$ cat src/rtl/vend_stock_fsm_if.sv
// Coin/select/stock bus around the vend transaction controller.
// master feeds the controller; slave is the controller itself.
interface vend_stock_fsm_if #(
   parameter int CREDIT_W = 5
);
   logic [3:0]          stock_in;
   logic                coin_valid;
   logic [1:0]          coin_value;
   logic                select;
   logic                cancel;
   logic                restock;
   logic [3:0]          restock_qty;
   logic [3:0]          stock_next;
   logic [CREDIT_W-1:0] credit;
   logic                dispense;
   logic                change_valid;
   logic [CREDIT_W-1:0] change_amt;
   logic                coin_reject;
   logic                sold_out;
   logic                busy;

   modport master (
      output stock_in, coin_valid, coin_value, select,
      output cancel, restock, restock_qty,
      input  stock_next, credit, dispense, change_valid,
      input  change_amt, coin_reject, sold_out, busy
   );

   modport slave (
      input  stock_in, coin_valid, coin_value, select,
      input  cancel, restock, restock_qty,
      output stock_next, credit, dispense, change_valid,
      output change_amt, coin_reject, sold_out, busy
   );
endinterface

$ cat src/rtl/vend_stock_fsm.sv
// Vend transaction controller: credit, select/cancel, dispense/change,
// and the next value for the downstream stock counter.
module vend_stock_fsm #(
   parameter int PRICE      = 5,
   parameter int CREDIT_W   = 5,
   parameter int MAX_CREDIT = 20
) (
   input logic             clk,
   input logic             reset,
   vend_stock_fsm_if.slave bus
);
   typedef enum logic [1:0] {
      IDLE,
      COLLECT,
      DISPENSE,
      CHANGE
   } state_t;

   localparam logic [CREDIT_W-1:0] PRICE_C = CREDIT_W'(PRICE);
   localparam logic [CREDIT_W:0]   MAX_C   = (CREDIT_W+1)'(MAX_CREDIT);

   state_t              state, state_n;
   logic [CREDIT_W-1:0] credit, credit_n;
   logic [CREDIT_W-1:0] chg, chg_n;
   logic [CREDIT_W-1:0] coin_amt, remain;
   logic [CREDIT_W:0]   coin_sum;
   logic [4:0]          fill;
   logic [3:0]          stock_nx;
   logic                rej, rej_n, coin_ok;

   always_comb begin
      coin_amt = '0;
      unique case (bus.coin_value)
         2'b00:   coin_amt = CREDIT_W'(1);
         2'b01:   coin_amt = CREDIT_W'(2);
         2'b10:   coin_amt = CREDIT_W'(5);
         default: coin_amt = '0;
      endcase
   end

   assign coin_ok  = bus.coin_valid && (bus.coin_value != 2'b11);
   assign coin_sum = {1'b0, credit} + {1'b0, coin_amt};
   assign remain   = credit - PRICE_C;
   assign fill     = {1'b0, bus.stock_in} + {1'b0, bus.restock_qty};

   always_comb begin
      state_n  = state;
      credit_n = credit;
      chg_n    = chg;
      rej_n    = 1'b0;
      stock_nx = bus.stock_in;
      unique case (state)
         IDLE: begin
            if (bus.restock)
               stock_nx = fill[4] ? 4'd15 : fill[3:0];
            if (coin_ok) begin
               credit_n = coin_amt;
               state_n  = COLLECT;
            end else begin
               rej_n = bus.coin_valid;
            end
         end
         COLLECT: begin
            // cancel beats select beats coin; a losing coin is refused
            if (bus.cancel) begin
               chg_n   = credit;
               state_n = CHANGE;
               rej_n   = bus.coin_valid;
            end else if (bus.select) begin
               rej_n = bus.coin_valid;
               if (credit >= PRICE_C && bus.stock_in != 4'd0)
                  state_n = DISPENSE;
            end else if (bus.coin_valid) begin
               if (coin_ok && coin_sum <= MAX_C)
                  credit_n = coin_sum[CREDIT_W-1:0];
               else
                  rej_n = 1'b1;
            end
         end
         DISPENSE: begin
            stock_nx = bus.stock_in - 4'd1;
            credit_n = remain;
            rej_n    = bus.coin_valid;
            if (remain != '0) begin
               chg_n   = remain;
               state_n = CHANGE;
            end else begin
               state_n = IDLE;
            end
         end
         CHANGE: begin
            credit_n = '0;
            rej_n    = bus.coin_valid;
            state_n  = IDLE;
         end
         default: begin
            credit_n = '0;
            state_n  = IDLE;
         end
      endcase
   end

   always_ff @(posedge clk or negedge reset) begin
      if (!reset) begin
         state  <= IDLE;
         credit <= '0;
         chg    <= '0;
         rej    <= 1'b0;
      end else begin
         state  <= state_n;
         credit <= credit_n;
         chg    <= chg_n;
         rej    <= rej_n;
      end
   end

   assign bus.stock_next   = stock_nx;
   assign bus.credit       = credit;
   assign bus.change_amt   = chg;
   assign bus.coin_reject  = rej;
   assign bus.dispense     = (state == DISPENSE);
   assign bus.change_valid = (state == CHANGE);
   assign bus.busy         = (state == DISPENSE) || (state == CHANGE);
   assign bus.sold_out     = (bus.stock_in == 4'd0);
endmodule

$ cat src/flat_wrapper.sv
// flat-port wrapper written by rule: the top's interface ports become plain ports
module vend_stock_fsm_flat 
#(
   parameter int PRICE      = 5,
   parameter int CREDIT_W   = 5,
   parameter int MAX_CREDIT = 20
)
  (clk, reset, bus_stock_in, bus_coin_valid, bus_coin_value, bus_select, bus_cancel, bus_restock, bus_restock_qty, bus_stock_next, bus_credit, bus_dispense, bus_change_valid, bus_change_amt, bus_coin_reject, bus_sold_out, bus_busy);
  vend_stock_fsm_if #(.CREDIT_W(CREDIT_W)) bus_i ();
  input logic clk;
  input logic reset;
  input wire logic [$bits(bus_i.stock_in)-1:0] bus_stock_in;
  input wire logic [$bits(bus_i.coin_valid)-1:0] bus_coin_valid;
  input wire logic [$bits(bus_i.coin_value)-1:0] bus_coin_value;
  input wire logic [$bits(bus_i.select)-1:0] bus_select;
  input wire logic [$bits(bus_i.cancel)-1:0] bus_cancel;
  input wire logic [$bits(bus_i.restock)-1:0] bus_restock;
  input wire logic [$bits(bus_i.restock_qty)-1:0] bus_restock_qty;
  output wire logic [$bits(bus_i.stock_next)-1:0] bus_stock_next;
  output wire logic [$bits(bus_i.credit)-1:0] bus_credit;
  output wire logic [$bits(bus_i.dispense)-1:0] bus_dispense;
  output wire logic [$bits(bus_i.change_valid)-1:0] bus_change_valid;
  output wire logic [$bits(bus_i.change_amt)-1:0] bus_change_amt;
  output wire logic [$bits(bus_i.coin_reject)-1:0] bus_coin_reject;
  output wire logic [$bits(bus_i.sold_out)-1:0] bus_sold_out;
  output wire logic [$bits(bus_i.busy)-1:0] bus_busy;
  assign bus_i.stock_in = bus_stock_in;
  assign bus_i.coin_valid = bus_coin_valid;
  assign bus_i.coin_value = bus_coin_value;
  assign bus_i.select = bus_select;
  assign bus_i.cancel = bus_cancel;
  assign bus_i.restock = bus_restock;
  assign bus_i.restock_qty = bus_restock_qty;
  assign bus_stock_next = bus_i.stock_next;
  assign bus_credit = bus_i.credit;
  assign bus_dispense = bus_i.dispense;
  assign bus_change_valid = bus_i.change_valid;
  assign bus_change_amt = bus_i.change_amt;
  assign bus_coin_reject = bus_i.coin_reject;
  assign bus_sold_out = bus_i.sold_out;
  assign bus_busy = bus_i.busy;
  vend_stock_fsm #(.PRICE(PRICE), .CREDIT_W(CREDIT_W), .MAX_CREDIT(MAX_CREDIT)) u_core (.clk(clk), .reset(reset), .bus(bus_i));
endmodule
$ cat config.mk
export PLATFORM = asap7
export DESIGN_NAME = vend_stock_fsm_flat
export DESIGN_NICKNAME = d
export VERILOG_FILES = /design/src/rtl/vend_stock_fsm_if.sv /design/src/rtl/vend_stock_fsm.sv /design/src/flat_wrapper.sv
export SDC_FILE = /design/constraint.sdc
export NUM_CORES = 1
export LEC_CHECK = 0
export ABC_AREA = 1
export ABC_CLOCK_PERIOD_IN_PS = 485
export BUFFER_PORTS_ARGS = -buffer_cell BUFx3_ASAP7_75t_R
export CAP_MARGIN = 20
export CORE_MARGIN = 1
export CORE_UTILIZATION = 45
export CORNER = TC
export CTS_CLUSTER_SIZE = 28
export DETAILED_ROUTE_END_ITERATION = 16
export PLACE_DENSITY = 0.69
export SLEW_MARGIN = 10
export SYNTH_ARGS = -nofsm -noshare
export SYNTH_HDL_FRONTEND = slang
export SYNTH_SLANG_ARGS = --single-unit
export TNS_END_PERCENT = 100
$ cat constraint.sdc
# times in ps, capacitances in fF
create_clock -name clk -period 485 [get_ports clk]
set_clock_uncertainty 20 [all_clocks]
set_input_delay 72.75 -clock clk [delete_from_list [all_inputs] [get_ports clk]]
set_output_delay 72.75 -clock clk [all_outputs]
set_load 1 [all_outputs]
==> results.md <==
- The flow ran to the end, and the final reports show no timing, DRC or antenna violations.
- The die is 8.93 µm tall.
- STA classifies the critical path endpoint as a flop.
- The worst register-to-register path has a depth of 10.
- The worst stage delay on the critical path is 96 ps.
- The start-to-end type of the worst setup path is flop to flop.
- The clock net sink count is 13.
- The final cycle utilization of the critical path is 79.7%.
- The origin of the worst setup path is u_core.bus.credit[1]$_DFFE_PN0P_.
- The startpoint identified for the worst register-to-register timing path is u_core.bus.credit[1]$_DFFE_PN0P_.
- Measured along the x axis, the die boundary spans 8.93 µm.
- In this run the worst setup path terminates at u_core.bus.credit[2]$_DFFE_PN0P_.
- For this run, asynchronously set or reset flops after synthesis account for 100%.
- The synthesized netlist occupies a cell area of 21.6 µm².
- Synthesis produced 179 cells.
- 35 I/O pins were placed.
- The complex-gate fraction of the synthesized area is 28.0%.
- STA puts the critical path data arrival time at 393 ps.
- The total track usage is 6.61%.
- Of the total synthesized cell area, the portion taken by AND, OR, NAND and NOR gates is 30.7%.
- Together, buffers and inverters on the worst path number 2.
- The number of gates resized after CTS was 0.
- The number of clock buffers added by TritonCTS is 3.
- The number of setup buffers added after CTS is 0.
- The number of max-slew violations in the final report is 0.
- For this run, the detailed router's first-pass iteration total came to 2.
- Cells with a size suffix above 1 make up 38.7% of the layout.
- The area taken by flip-flops and latches is 4.93 µm².
- The final-stage net count is 244.
- The clock tree from TritonCTS is built.
- Setup slack on the worst reg-to-reg path comes out at 99 ps.
- The H-tree level count is 1.
- Among cell families on the critical path, the largest total delay comes from flip-flops.
- The root buffer cell chosen for the clock tree is BUFx2_ASAP7_75t_R.
- The capture point of the worst reg-to-reg path is u_core.bus.credit[2]$_DFFE_PN0P_.
- Entering global routing, the biggest net connects 14 pins.
- The floorplan has 25 rows.
- The worst path needs 386 ps of the cycle, external delays included.
- The synthesized flop and latch total is 13.
- The count of distinct cell types in the synthesized netlist is 34.
- The most common library cell in the layout ignoring fill and taps is BUFx3_ASAP7_75t_R.
- Global routing finished with a remaining overflow of 0.
- The initial core utilization is 46.7%.
- The area of the die is 79.8 µm².
- Hold repair after CTS inserted 0 buffers.
- The slew of the pin with the lowest slew margin is 92.0 ps.
- For this block, the routed nets add up to 405 µm of wire.
- The buffer levels on the longest clock path is 2.
- Relative to the synthesized area, the layout overhead comes to 21.0%.
- The number of global-route vias before repair is 1578.
- The headroom to the max-slew limit is 71.3%.
- The via count of the routed design is 1590.
- Summing all multi-input logic gate instances after layout gives 14.2 µm².
- The worst endpoint required time is 492 ps.
- Setup repair after global routing left no endpoint under its margin.
- The combinational family with the most area after synthesis is simple AND/OR/NAND/NOR gates.
- The fill cell instance count of the final layout is 263.
- The routability-driven placement congestion ratio is 0.489.
- After layout, the design draws a total of 314 µW.
- The synthesized netlist devotes 1.89% of its cell area to adder and majority cells.
- The total negative setup slack is 0 ps.
- The critical path runs through a total of 10 cells.
- The area of the core region is 46.3 µm².
- The wire length of the first global-routing pass is 674 µm.
- The number of I/O port buffers is 34.
- Setup violations remaining at the end of the flow were counted as 0.
- For this run, the number of Yosys warnings is 1.
- The HPWL after detailed placement is 344 µm.
- Across the run, the number of max-cap violations was 0.
- The peak supply drop is 0.00219 V.
- Traced cell by cell, the critical path runs through INVx4 > OAI21x1 > FAx1 > INVx1 > OR3x1 > NAND2x1 > OAI21x1 > AOI21x1 > NAND2x1 > NAND2x2.
- In the layout the commonest cells are BUFx3_ASAP7_75t_R (35), INVx1_ASAP7_75t_R (21), NOR2x1_ASAP7_75t_R (19), NAND2x1_ASAP7_75t_R (16), OAI21x1_ASAP7_75t_R (15).
- The average instance area after synthesis is 0.121 µm².
- The initial DRC count is 16.
- Dividing total power by cell area gives a power density of 12000 mW/mm².
- The wire length per cell after detailed routing is 1.47 µm.
- After clock tree synthesis, the clock-pin slew on the worst setup and hold paths is 25 ps.
- The classification of the worst-slack hold path is input pin to asynchronous set/reset pin.
- The number of failing hold endpoints at the final stage is 0.
- The post-synthesis sequential area ratio is 22.8%.
- The number of antenna cells inserted is 0.
- For this run, design rule violations remaining after detail routing come to 0.
- The insertion delay to the later sink of the worst-skew pair is 42 ps.
- The via density per instance is 5.78.
- Timing would allow up to 2590 MHz.
- The maximum fanout encountered on the critical timing path is 6.
- The post-synthesis share of cell area spent on xor and xnor gates is 5.19%.
- The startpoint class of the critical path is a flop.
- The standby leakage power is 18.9 nW.
- The number of nets with antenna violations after routing is 0.
- The predominant post-synthesis flop cell is DFFASRHQNx1_ASAP7_75t_R.
- Among all stages on the critical path, the largest delay is contributed by DFFASRHQNx1_ASAP7_75t_R.
[flip-flops by register name, summed over array words and instances (netlist names)]
register,count
u_core.bus.change_amt,5
u_core.bus.coin_reject,1
u_core.bus.credit,5
u_core.state,2
[worst min path at each step]
stage | depth (start not counted) | slack, ps | to | start
floorplan | 0 | 32 | u_core.bus.change_amt[0]$_DFFE_PN0P_ | reset
global placement | 1 | 53 | u_core.state[1]$_DFFE_PN0P_ | reset
detailed placement | 1 | 53 | u_core.state[1]$_DFFE_PN0P_ | reset
CTS | 1 | 3 | u_core.state[1]$_DFFE_PN0P_ | reset
global route | 1 | 3 | u_core.state[1]$_DFFE_PN0P_ | reset
finish | 1 | 3 | u_core.state[1]$_DFFE_PN0P_ | reset
[Yosys cell counts, types with 2 or more instances]
master | n | area, µm²
OAI22x1_ASAP7_75t_R | 2 | 0.292
XNOR2x2_ASAP7_75t_R | 2 | 0.321
NOR2x2_ASAP7_75t_R | 2 | 0.292
AOI21x1_ASAP7_75t_R | 11 | 1.28
NOR2x1_ASAP7_75t_R | 19 | 1.66
XOR2x2_ASAP7_75t_R | 5 | 0.802
NAND2x2_ASAP7_75t_R | 9 | 1.31
OA21x2_ASAP7_75t_R | 5 | 0.510
AO221x1_ASAP7_75t_R | 3 | 0.437
AO21x1_ASAP7_75t_R | 11 | 0.962
AND2x2_ASAP7_75t_R | 5 | 0.437
AND2x4_ASAP7_75t_R | 2 | 0.292
NAND2x1_ASAP7_75t_R | 16 | 1.40
DFFASRHQNx1_ASAP7_75t_R | 13 | 4.93
AND3x1_ASAP7_75t_R | 5 | 0.437
OR3x1_ASAP7_75t_R | 3 | 0.262
BUFx4f_ASAP7_75t_R | 2 | 0.233
INVx2_ASAP7_75t_R | 5 | 0.292
BUFx6f_ASAP7_75t_R | 2 | 0.292
OAI21x1_ASAP7_75t_R | 15 | 1.75
AO21x2_ASAP7_75t_R | 5 | 0.510
FAx1_ASAP7_75t_R | 2 | 0.408
INVx1_ASAP7_75t_R | 21 | 0.919
OR2x2_ASAP7_75t_R | 2 | 0.175
INVx4_ASAP7_75t_R | 3 | 0.262
[per-stage QoR]
stage	setup WS [ps]	instances	hold WS (ps)	util, %	instance area, µm²
final	98.7	275	3.01	56.6	26.2
after global routing	83.2	275	2.94	56.6	26.2
after CTS	101	275	3.36	56.6	26.2
after detailed placement	88.9	271	53.4	55.9	25.9
after global placement	89.7	271	53.3	55.9	25.9
after floorplan	123	191	31.6	-	22.2
[cell type report]
| type | count | share of cell area [%] |
|---|---|---|
| tie cells | 13 | 2.17 |
| multi-input cells | 129 | 54.3 |
| flip-flops and latches | 13 | 18.8 |
| repair buffers | 35 | 11.7 |
| well taps | 50 | 5.57 |
| inverters | 31 | 6.29 |
| clock buffers | 4 | 1.11 |
[routing by layer]
| layer | vias to the layer above | GRT usage (%) | wire (µm) |
|---|---|---|---|
| M2 | 850 | 14.4 | 160 |
| M1 | 651 | - | - |
| M5 | 0 | 3.02 | 20 |
| M6 | 0 | 0 | 0 |
| M7 | - | 0 | 0 |
| M4 | 20 | 1.94 | 34 |
| M3 | 69 | 12.9 | 189 |
[logic make-up after synthesis]
group / count (synthesis)
buf+inv: 36
flops: 13
compound gates: 54
other cells: 1
fa+ha+maj: 2
simple gates: 66
xor+xnor: 7
[power breakdown]
part           internal (mW)  switching (mW)
clock                0.00838          0.0106
combinational          0.105           0.125
sequential            0.0464          0.0188
total                  0.159           0.154
(Power assumes the default switching activity.)
